### src/rtl/player_move_controller.sv
`default_nettype none
// +--------------------------------------------------------------------------+
// | player_move_controller                                                   |
// | Turns direction buttons into move codes for the collision detector and  |
// | commits the detector's answer into the player position.                  |
// | Revision: 1.0                                                            |
// +--------------------------------------------------------------------------+
module player_move_controller #(
    parameter logic [4:0] SPAWN_X       = 5'd1,
    parameter logic [4:0] SPAWN_Y       = 5'd1,
    parameter int         GRID_W        = 20,
    parameter int         GRID_H        = 15,
    parameter int         SETTLE_CYCLES = 2,
    parameter int         REPEAT_CYCLES = 12_500_000
) (
    input  logic       clk,
    input  logic       reset,
    input  logic       btn_right,
    input  logic       btn_up,
    input  logic       btn_left,
    input  logic       btn_down,
    input  logic [4:0] new_x_pos,
    input  logic [4:0] new_y_pos,
    output logic [2:0] move,
    output logic [4:0] current_x_pos,
    output logic [4:0] current_y_pos,
    output logic       moved,
    output logic       blocked
);

    localparam int CNT_W = (SETTLE_CYCLES > 1) ? $clog2(SETTLE_CYCLES) : 1;
    localparam int RPT_W = $clog2(REPEAT_CYCLES);

    localparam logic [CNT_W-1:0] SETTLE_LOAD = CNT_W'(SETTLE_CYCLES - 1);
    localparam logic [RPT_W-1:0] RPT_LAST    = RPT_W'(REPEAT_CYCLES - 1);
    localparam logic [5:0]       GRID_W_L    = 6'(GRID_W);
    localparam logic [5:0]       GRID_H_L    = 6'(GRID_H);

    localparam logic [2:0] MOVE_NONE  = 3'b000;
    localparam logic [2:0] MOVE_RIGHT = 3'b100;
    localparam logic [2:0] MOVE_UP    = 3'b001;
    localparam logic [2:0] MOVE_LEFT  = 3'b010;
    localparam logic [2:0] MOVE_DOWN  = 3'b011;

    typedef enum logic [2:0] {
        ST_IDLE   = 3'd0,
        ST_ISSUE  = 3'd1,
        ST_SETTLE = 3'd2,
        ST_COMMIT = 3'd3,
        ST_HOLD   = 3'd4
    } state_t;

    state_t           state_q, state_d;
    logic [3:0]       btn_meta_q, btn_sync_q;
    logic [2:0]       move_q, move_d;
    logic [CNT_W-1:0] cnt_q, cnt_d;
    logic [RPT_W-1:0] rpt_q, rpt_d;
    logic [4:0]       x_q, x_d, y_q, y_d;
    logic             moved_q, moved_d, blocked_q, blocked_d;

    logic [2:0]       prio_code;
    logic             any_pressed;
    logic             in_bounds;

    // Bit order {down, left, up, right}; two flops per button against metastability.
    always_ff @(posedge clk or posedge reset) begin
        if (reset) begin
            btn_meta_q <= 4'b0000;
            btn_sync_q <= 4'b0000;
        end else begin
            btn_meta_q <= {btn_down, btn_left, btn_up, btn_right};
            btn_sync_q <= btn_meta_q;
        end
    end

    always_comb begin
        prio_code = MOVE_NONE;
        if (btn_sync_q[0])      prio_code = MOVE_RIGHT;
        else if (btn_sync_q[1]) prio_code = MOVE_UP;
        else if (btn_sync_q[2]) prio_code = MOVE_LEFT;
        else if (btn_sync_q[3]) prio_code = MOVE_DOWN;
    end

    assign any_pressed = |btn_sync_q;
    assign in_bounds   = ({1'b0, new_x_pos} < GRID_W_L) && ({1'b0, new_y_pos} < GRID_H_L);

    always_ff @(posedge clk or posedge reset) begin
        if (reset) begin
            state_q   <= ST_IDLE;
            move_q    <= MOVE_NONE;
            cnt_q     <= '0;
            rpt_q     <= '0;
            x_q       <= SPAWN_X;
            y_q       <= SPAWN_Y;
            moved_q   <= 1'b0;
            blocked_q <= 1'b0;
        end else begin
            state_q   <= state_d;
            move_q    <= move_d;
            cnt_q     <= cnt_d;
            rpt_q     <= rpt_d;
            x_q       <= x_d;
            y_q       <= y_d;
            moved_q   <= moved_d;
            blocked_q <= blocked_d;
        end
    end

    // The code is latched on entry to ISSUE and only cleared on the way into HOLD,
    // so the detector sees one stable request followed by at least one idle cycle.
    always_comb begin
        state_d   = state_q;
        move_d    = move_q;
        cnt_d     = cnt_q;
        rpt_d     = rpt_q;
        x_d       = x_q;
        y_d       = y_q;
        moved_d   = 1'b0;
        blocked_d = 1'b0;

        case (state_q)
            ST_IDLE: begin
                move_d = MOVE_NONE;
                if (any_pressed) begin
                    state_d = ST_ISSUE;
                    move_d  = prio_code;
                end
            end
            ST_ISSUE: begin
                state_d = ST_SETTLE;
                cnt_d   = SETTLE_LOAD;
            end
            ST_SETTLE: begin
                if (cnt_q == '0) begin
                    state_d = ST_COMMIT;
                end else begin
                    cnt_d = cnt_q - 1'b1;
                end
            end
            ST_COMMIT: begin
                if (in_bounds) begin
                    x_d       = new_x_pos;
                    y_d       = new_y_pos;
                    moved_d   = (new_x_pos != x_q) || (new_y_pos != y_q);
                    blocked_d = (new_x_pos == x_q) && (new_y_pos == y_q);
                end else begin
                    blocked_d = 1'b1;
                end
                state_d = ST_HOLD;
                move_d  = MOVE_NONE;
                rpt_d   = '0;
            end
            ST_HOLD: begin
                move_d = MOVE_NONE;
                if (!any_pressed) begin
                    state_d = ST_IDLE;
                end else if (rpt_q == RPT_LAST) begin
                    state_d = ST_ISSUE;
                    move_d  = prio_code;
                end else begin
                    rpt_d = rpt_q + 1'b1;
                end
            end
            default: begin
                state_d = ST_IDLE;
                move_d  = MOVE_NONE;
            end
        endcase
    end

    assign move          = move_q;
    assign current_x_pos = x_q;
    assign current_y_pos = y_q;
    assign moved         = moved_q;
    assign blocked       = blocked_q;

endmodule
`default_nettype wire

### config.mk
export PLATFORM = ihp-sg13g2
export DESIGN_NAME = player_move_controller
export DESIGN_NICKNAME = d
export VERILOG_FILES = /design/src/rtl/player_move_controller.sv
export SDC_FILE = /design/constraint.sdc
export NUM_CORES = 1
export LEC_CHECK = 0
export BUFFER_PORTS_ARGS = -buffer_cell sg13g2_buf_2
export CAP_MARGIN = 5
export CORE_ASPECT_RATIO = 1.25
export CORE_MARGIN = 24
export CORE_UTILIZATION = 57
export DETAILED_ROUTE_END_ITERATION = 12
export PLACE_DENSITY = 0.85
export SYNTH_ARGS = -nofsm -noshare
export SYNTH_HDL_FRONTEND = slang
export SYNTH_SLANG_ARGS = --single-unit
### constraint.sdc
create_clock -name clk -period 4.7 [get_ports clk]
set_input_delay 1.41 -clock clk [delete_from_list [all_inputs] [get_ports clk]]
set_output_delay 1.41 -clock clk [all_outputs]
set_load 0.02 [all_outputs]
==> After elaboration in Yosys (flattened, before gate mapping) <==
Cells that the tools add are included.
{ "op_classes": {"order_cmp": 2, "add_sub_neg": 2, "mux": 22, "reduce_logical": 11, "n_eq_ne": 14} }
{ "op_table": {"columns": ["op", "count"], "rows": [
  ["24-bit two-way mux", 2],
  ["24-bit case mux with 2 select lines", 1],
  ["24-bit by 1-bit adder with 24-bit output, second input constant", 1],
  ["24-bit equality test, second input constant", 1],
  ["3-bit two-way mux", 8],
  ["3-bit case mux with 5 select lines", 1],
  ["5-bit equality test", 2],
  ["5-bit inequality test", 2],
  ["3-bit case mux with 3 select lines", 1],
  ["2-bit inequality test, second input constant", 4],
  ["3-bit by 2-bit equality test with 1-bit output, second input constant", 2],
  ["2-bit two-way mux", 3],
  ["3-bit AND reduction", 2],
  ["5-bit by 4-bit less-than comparator with 1-bit output, second input constant", 1],
  ["5-bit less-than comparator, second input constant", 1],
  ["1-bit two-way mux", 5],
  ["2-bit nonzero test", 2],
  ["4-bit OR reduction", 1],
  ["3-bit by 1-bit equality test with 1-bit output, second input constant", 1],
  ["3-bit equality test, second input constant", 1],
  ["3-bit logical NOT", 1],
  ["3-bit inequality test, second input constant", 1],
  ["1-bit logical AND", 2],
  ["1-bit case mux with 2 select lines", 1],
  ["other kinds (4)", 4]
]} }
{ "word_totals": {"inputBits": 16, "reg_bits": 51, "output_inout_bits": 15} }

==> Logic depth before layout (Yosys ltp) <==
Gate-level depths: netlist of run 1.
{ "depth": {"word_depth": 7, "ltp_mapped": 7, "mapped_depth_nobuf": 5} }

==> Worst setup path before layout of run 1 <==
No wires, ideal clock.
{ "synth_timing": {"path_kind": "in2reg", "start": "in new_x_pos[2]", "end": "reg x_q[1] (netlist: current_x_pos[1])", "setup_ns": 0.122, "path_slack_ns": 2.540, "path_stages": 5, "arrival_ns": 2.038, "t_required_ns": 4.578, "path_cell_list": "o21ai_1 nand3b_1 nor2_2 buf_2 mux2_1"} }
{ "synth_via": {"elab_chain_cells": 3} }
{ "synth_rtl": {"columns": ["item", "line", "source"], "rows": [
  ["start, declared", "22", "input logic [4:0] new_x_pos,"],
  ["5-bit less-than comparator", "85", "assign in_bounds = ({1'b0, new_x_pos} < GRID_W_L) && ({1'b0, new_y_pos} < GRID_H_L);"],
  ["1-bit logical AND", "85", null],
  ["2-bit AND reduction (no line)", null, null],
  ["end signal, assigned", "93", "x_q <= SPAWN_X;"],
  ["end signal, assigned", "102", "x_q <= x_d;"],
  ["end, declared", "58", "logic [4:0] x_q, x_d, y_q, y_d;"]
]} }
Every way passes these cells.
A chain may end at the register's enable or synchronous reset.

==> results.cfg, run 1 <==
[routing]
wl_metal3_um = 3030
ant_nets = 0
drc = 0
vias = 1951
wl_per_cell_um = 22.9
drt_iter0_markers = 133
wl_metal2_um = 3830
routed_via_density = 6.27
routed_wirelength_um = 7110
wl_metal4_um = 248
dr.pass1.iters = 4

[placed_design]
place.gp.congestion = 0.504
port_buffers = 30
place_inst = 297
post-dp-hpwl_um = 5630

[logic_synthesis]
ys_seq_area_share_pct = 53.7
syn_avg_cell_area_um2 = 18.1
ys_ff_latch = 51
yosysWarnings = 1
syn_inst = 257
ys_types = 29
syn_area_um2 = 4650
synth_fp_nets = 273

[clocking]
postCtsSetupRepairBufs = 0
cts.repair.resized = 0
clockBufferDepth = 2
clk_pin_slew_ns = 0.05
numCtsBuffers = 9
cts_hold_buf = 0
clk-insertion-delay-late_ns = 0.23
cts-root-buf = buf_4
cts_tree = done
htreeDepth = 3
cts_sinks = 51

[hold_path]
hold-path-cell-count = 0
min_path_type = flip-flop to flip-flop

[floorplanning]
rows = 26
coreArea_um2 = 7930
pin_count = 31
nWellTaps = 0
initial_core_util_pct = 58.7
die_height_um = 149
dieArea_um2 = 19200
die_x_um = 129

[sta]
max_freq_mhz = 459
setup_violations = 0
fin_skew_ns = 0.00605
drv_fanout = 0
min_period_over_period_pct = 46.4
hold_viol = 0
grt_setup_unrepaired = false
slew_viol_final = 0
tightestPinTransition_ns = 0.460
fin_setup_tns_ns = 0
maxSlewHeadroom_pct = 81.7
fin_crit_ns = 2.18

[critical_path]
critPathArrivalTime_ns = 2.23
start_kind = input port
critPathMaxFanout = 8
crit_path_end_kind = async pin
worstSetupPathType = input port to async pin
reg2reg_slack_ns = 3.01
ff2ff_path_depth = 7
crit_required_ns = 4.75

[global_route]
grt_pass1_vias = 1970
grt_util_all_layers_pct = 5.50
grt_pass1_wl_um = 11900
grt_max_degree = 9
antenna_found_initial = 0
gr-total-overflow = 0

[cells_and_area]
drive_above_1_share_pct = 13.5
fillCellCount = 404
fin_nets = 324
syn2layout_area_growth_pct = 9.41
fin_util_pct = 64.2
diodes = 0
fin_cells = 311

[power]
power_per_cell_area_nw_per_um2 = 222
vdd_drop_max_v = 0.00148
leakage_uw = 0.200

[job]
cap_violations = 0

[status]
status = finished, final reports clean
==> cells in the mapped netlist (all sizes together) <==
library cell	instances	area, um2
nand3	13	118
and4	4	58.1
buf	11	145
dfrbpq	51	2500
o21ai	18	163
xnor2	7	102
a22oi	4	43.4
nand2	9	68.9
nand4	12	131
or4	2	29.0
a221oi	3	43.5
nor4	15	163
mux2	11	200
a21o	2	25.4
nor3	6	54.4
inv	19	103
and2	6	54.4
nor2	19	145
nand3b	2	25.4
nor2b	3	27.2
a21oi	14	127
nand2b	7	63.5
or3	9	114
xor2	10	145
==> sequential cells by signal, indices dropped and copies added, names as in the netlist <==
register / flops
current_y_pos: 5
btn_sync_q: 4
cnt_q: 1
state_q: 3
moved: 1
rpt_q: 24
move: 3
blocked: 1
current_x_pos: 5
btn_meta_q: 4
==> cells by family after synthesis <==
logic type      after synthesis  share of synthesized area [%]
xor+xnor                     17                           5.31
simple gates                107                           22.6
buf+inv                      30                           5.35
compound gates               41                           8.66
flops                        51                           53.7
mux                          11                           4.29
==> placed cells by master, fill, tap and decap left out, types with 7 or more instances in the layout <==
cell type,n
nand2b_1,7
a21oi_1,14
inv_1,24
xnor2_1,7
xor2_1,10
nand4_1,12
buf_4,9
nor4_1,15
mux2_1,11
nand3_1,13
nand2_1,8
o21ai_1,18
nor2_1,17
dfrbpq_1,51
buf_1,21
buf_2,30
or3_1,9
==> path summary, 6_finish.rpt <==
kind	startpoint	to
worst max-delay path	reset	rpt_q[21]
worst min-delay path	btn_meta_q[1]	btn_sync_q[1]
worst max register to register	rpt_q[0]	rpt_q[12]
worst min register to register	btn_meta_q[1]	btn_sync_q[1]
max in group clk	new_x_pos[2]	current_x_pos[4]
min in group asynchronous	reset	current_x_pos[2]
==> metal layers <==
| layer | vias to the layer above | share of wire, % | global-route usage [%] |
|---|---|---|---|
| Metal1 | 1062 | - | - |
| Metal5 | - | 0 | 0 |
| Metal4 | 0 | 3.5 | 0 |
| Metal2 | 852 | 54 | 14.6 |
| Metal3 | 37 | 43 | 8.12 |
==> through the flow <==
stage / area, um2 / setup slack (ns) / power [uW] / hold slack, ns
after detailed placement: 4930 / 2.27 / 981 / 0.185
final: 5090 / 2.52 / 1130 / 0.190
after global routing: 5090 / 2.41 / 1190 / 0.197
after global placement: 4930 / 2.33 / 976 / 0.184
after floorplan: 4650 / 2.19 / 894 / 0.184
after CTS: 5090 / 2.51 / 1140 / 0.195
==> worst max-delay path: stages <==
cell and delay, ns:
buf_2 0.06, inv_1 0.12, buf_1 0.19, buf_1 0.22
buf_1 0.24
==> report_power, final <==
| part | switching, uW | internal, uW |
|---|---|---|
| registers | 46.7 | 689 |
| logic | 131 | 104 |
| clock network | 85.9 | 73.7 |
==> cell type report <==
| cell class | instances | area, um2 | share of cell area, % |
|---|---|---|---|
| clock buffer | 9 | 131 | 2.57 |
| sequential | 51 | 2500 | 49.1 |
| multi-input combinational | 176 | 1900 | 37.4 |
| inverter | 19 | 103 | 2.03 |
| clock inverter | 5 | 27.2 | 0.535 |
| timing repair buffer | 51 | 425 | 8.35 |
(Power assumes the default switching activity.)
==> inputs of run 2 (changes only) <==
==> constraint.sdc (replaced) <==
create_clock -name clk -period 2.2 [get_ports clk]
set_input_delay 0.66 -clock clk [delete_from_list [all_inputs] [get_ports clk]]
set_output_delay 0.66 -clock clk [all_outputs]
set_load 0.02 [all_outputs]
==> results.cfg, run 2 (synthesis gave the netlist of run 1 again) <==
[placed_design]
place.gp.congestion = 0.516
post-dp-hpwl_um = 5760
port_buffers = 30

[power]
power_per_cell_area_nw_per_um2 = 475
vdd_drop_max_v = 0.0137
leakage_uw = 0.202

[routing]
drc = 0
wl_metal2_um = 4180
vias = 2020
wl_metal3_um = 2940
wl_per_cell_um = 23.7
routed_wirelength_um = 7380
ant_nets = 0
drt_iter0_markers = 242
dr.pass1.iters = 4
routed_via_density = 6.47
wl_metal4_um = 253

[hold_path]
min_from = btn_meta_q[0]
min_path_type = flip-flop to flip-flop
hold-path-cell-count = 0
hold_path_end = btn_sync_q[0]

[clocking]
cts.repair.resized = 0
clk_pin_slew_ns = 0.05
cts-root-buf = buf_4
cts_sinks = 51
htreeDepth = 3
clk-insertion-delay-late_ns = 0.23
cts_tree = done
clockBufferDepth = 2
postCtsSetupRepairBufs = 0
cts_hold_buf = 0
numCtsBuffers = 9

[sta]
whs_ns = 0.195
setup_violations = 0
fin_crit_ns = 1.69
hold_viol = 0
fin_skew_ns = 0.00374
tightestPinTransition_ns = 0.357
grt_setup_unrepaired = false
max_freq_mhz = 592
drv_fanout = 0
fin_setup_tns_ns = 0
maxSlewHeadroom_pct = 85.7
min_period_over_period_pct = 76.8
slew_viol_final = 0

[critical_path]
worstSetupPathType = flip-flop to flip-flop
timing.rr.end = rpt_q[10]
crit_path_end_kind = flip-flop
slowest_delay_ns = 0.27
r2r_start = rpt_q[0]
path_cells = nand4_1 -> nor4_1 -> and4_1 -> buf_1 -> buf_1 -> o21ai_1 -> a21oi_1
critPathMaxFanout = 8
reg2reg_slack_ns = 0.51
ff2ff_path_depth = 7
start_kind = flip-flop
cpMaxStageDelayCell = and4_1
cpMostUsedCell = buf_1
crit_required_ns = 2.31
critPathArrivalTime_ns = 1.80

[cells_and_area]
top_register = rpt_q
drive_above_1_share_pct = 13.8
multi_input_area_um2 = 1900
final_common_cell = dfrbpq_1
final_cell_mix = dfrbpq_1 (51), buf_2 (30), inv_1 (24)
fin_nets = 325
diodes = 0
fillCellCount = 386
regArea_um2 = 2500
largest_register_ffs = 24
syn2layout_area_growth_pct = 9.72

[floorplanning]
die_height_um = 149
dieArea_um2 = 19200
coreArea_um2 = 7930
initial_core_util_pct = 58.7
die_x_um = 129
rows = 26
nWellTaps = 0
pin_count = 31

[status]
status = finished, final reports clean

[global_route]
grt_util_all_layers_pct = 5.81
grt_max_degree = 9
gr-total-overflow = 0
grt_pass1_wl_um = 12500
grt_pass1_vias = 2004
antenna_found_initial = 0

[job]
cap_violations = 0
-- run 2: changes by cell type in the layout (fill, tap and decap cells not counted), sizes merged --
cell | before | now
buf | 60 | 61
-- run 2: worst max-delay path: cells and delay by family (launching register included) --
kind                   cells  cell delay, ns
AND/OR/NAND/NOR            3            0.79
AO/OA/AOI/OAI              2            0.18
buffers and inverters      2            0.36
flip-flops                 1            0.23
-- run 2: routing by layer --
layer   global-route usage [%]  share of wire (%)
Metal5                       0                  0
Metal4                       0                3.4
Metal3                    8.04                 40
Metal2                    16.1                 57
-- run 2: worst max path at each step --
stage                     cells past startpoint         start                to
after CTS                                     7      rpt_q[0]         rpt_q[10]
after floorplan                               1         reset           blocked
after global routing                          7      rpt_q[0]         rpt_q[10]
after detailed placement                      6  new_x_pos[2]  current_y_pos[3]
after global placement                        6  new_x_pos[2]  current_x_pos[2]
final                                         7      rpt_q[0]         rpt_q[10]
-- run 2: report_power, final --
group / internal [uW] / total, uW / switching [uW]
Sequential: 1470 / 1570 / 98.0
Combinational: 223 / 504 / 281
Clock: 157 / 350 / 192
-- run 2: final cells by class --
cell class                      count  share of cell area, %
Clock buffer                        9                   2.56
Clock inverter                      5                  0.534
Inverter                           19                   2.03
Multi-Input combinational cell    176                   37.3
Sequential cell                    51                   49.0
Timing Repair Buffer               52                   8.61
-- run 2: metrics by stage --
stage          util (%)  total power [uW]  worst slack [ns]  std cells  instance area, um2
4_1_cts            64.4              2440             0.547        312                5100
3_5_place_dp       62.4              2100             0.519        298                4940
2_1_floorplan         -              1910             0.440        257                4650
5_1_grt            64.4              2540             0.322        312                5100
3_3_place_gp       62.4              2080             0.584        298                4940
6_report           64.4              2420             0.510        312                5100
==> inputs of run 3 (changes only) <==
==> constraint.sdc (replaced) <==
create_clock -name clk -period 1.7 [get_ports clk]
set_input_delay 0.51 -clock clk [delete_from_list [all_inputs] [get_ports clk]]
set_output_delay 0.51 -clock clk [all_outputs]
set_load 0.02 [all_outputs]
==> results.cfg, run 3 (synthesis gave the netlist of run 1 again) <==
[power]
vdd_drop_max_v = 0.00536
leakage_uw = 0.195
power_per_cell_area_nw_per_um2 = 610
total_power_uw = 3140

[cells_and_area]
regArea_um2 = 2500
largest_register_ffs = 24
final_common_cell = dfrbpq_1
diodes = 0
top_register = rpt_q
drive_above_1_share_pct = 14.5
final_cell_mix = dfrbpq_1 (51), buf_2 (33), inv_1 (24), buf_1 (24), o21ai_1 (18)
syn2layout_area_growth_pct = 10.8
multi_input_area_um2 = 1900
fillCellCount = 407
fin_nets = 331

[placed_design]
post-dp-hpwl_um = 6010
port_buffers = 30
place.gp.congestion = 0.510
pre_cts_slack_ns = 0.215

[routing]
wl_per_cell_um = 24.0
routed_wirelength_um = 7640
ant_nets = 0
drc = 0
dr.pass1.iters = 4
drt_iter0_markers = 217
routed_via_density = 6.43
vias = 2045

[clocking]
clockBufferDepth = 2
clk-insertion-delay-late_ns = 0.23
numCtsBuffers = 9
cts_hold_buf = 0
htreeDepth = 3
postCtsSetupRepairBufs = 0
cts-root-buf = buf_4
cts_sinks = 51
clk_pin_slew_ns = 0.05
cts.repair.resized = 0
cts_tree = done

[floorplanning]
die_height_um = 149
dieArea_um2 = 19200
rows = 26
pin_count = 31
die_x_um = 129
coreArea_um2 = 7930
initial_core_util_pct = 58.7
nWellTaps = 0

[global_route]
gr-total-overflow = 0
grt_pass1_wl_um = 12900
grt_util_all_layers_pct = 6.00
grt_max_degree = 9
antenna_found_initial = 0
grt_pass1_vias = 2107

[sta]
min_period_over_period_pct = 88.6
grt_setup_unrepaired = false
slew_viol_final = 0
setup_violations = 0
fin_crit_ns = 1.51
max_freq_mhz = 664
maxSlewHeadroom_pct = 85.2
hold_viol = 0
tightestPinTransition_ns = 0.372
setup_slack_ns = 0.194
fin_setup_tns_ns = 0
drv_fanout = 0
fin_skew_ns = 0.00330

[job]
cap_violations = 0

[critical_path]
slowest_delay_ns = 0.29
critPathBufInv = 1
cpLargestDelayFamily = simple AND/OR/NAND/NOR gates
cpMaxStageDelayCell = and4_1
crit_path_end_kind = flip-flop
cp-startpoint = rpt_q[0]
worstSetupPathType = flip-flop to flip-flop
path_cells = nand4_1 -> nor4_1 -> and4_1 -> buf_2 -> o21ai_1 -> o21ai_1
start_kind = flip-flop
crit_required_ns = 1.80
critPathMaxFanout = 8
critPathArrivalTime_ns = 1.60
cpMostUsedCell = o21ai_1
r2r_start = rpt_q[0]

[hold_path]
min_from = btn_meta_q[1]
min_path_type = flip-flop to flip-flop

[status]
status = finished, final reports clean
-- run 3: changes by cell type in the layout (fill, tap and decap cells not counted) --
cell and change:
buf_1 +3, buf_2 +3
-- run 3: power by group --
group          switching [uW]  internal [uW]
registers                 124           1900
clock network             246            204
logic                     368            295
-- run 3: worst paths after layout --
kind	slack, ns	cells after the start	end
min in group asynchronous	0.64	2	state_q[1]
setup / recovery	0.19	6	rpt_q[12]
max in group asynchronous	0.73	4	rpt_q[19]
hold reg to reg	0.19	0	btn_sync_q[1]
setup reg to reg	0.19	6	rpt_q[12]
hold / removal	0.19	0	btn_sync_q[1]
-- run 3: area by class of cell --
type	count	share of cell area [%]
clock inverter	5	0.529
inverter	19	2.01
clock buffer	9	2.54
timing repair buffer	58	9.48
sequential	51	48.5
multi-input combinational	176	36.9
-- run 3: per-stage QoR --
stage | area [um2] | cells | util (%) | hold WS (ns)
6_report | 5150 | 318 | 65.0 | 0.195
3_5_place_dp | 4990 | 304 | 63.0 | 0.184
2_1_floorplan | 4650 | 257 | - | 0.184
4_1_cts | 5150 | 318 | 65.0 | 0.194
3_3_place_gp | 4990 | 304 | 63.0 | 0.184
5_1_grt | 5150 | 318 | 65.0 | 0.199
-- run 3: routing by layer --
layer	wire, um	up-vias	GRT usage, %
Metal3	3090	46	8.27
Metal4	251	0	0.0972
Metal5	0	-	0
Metal2	4300	920	16.5
Metal1	-	1079	-
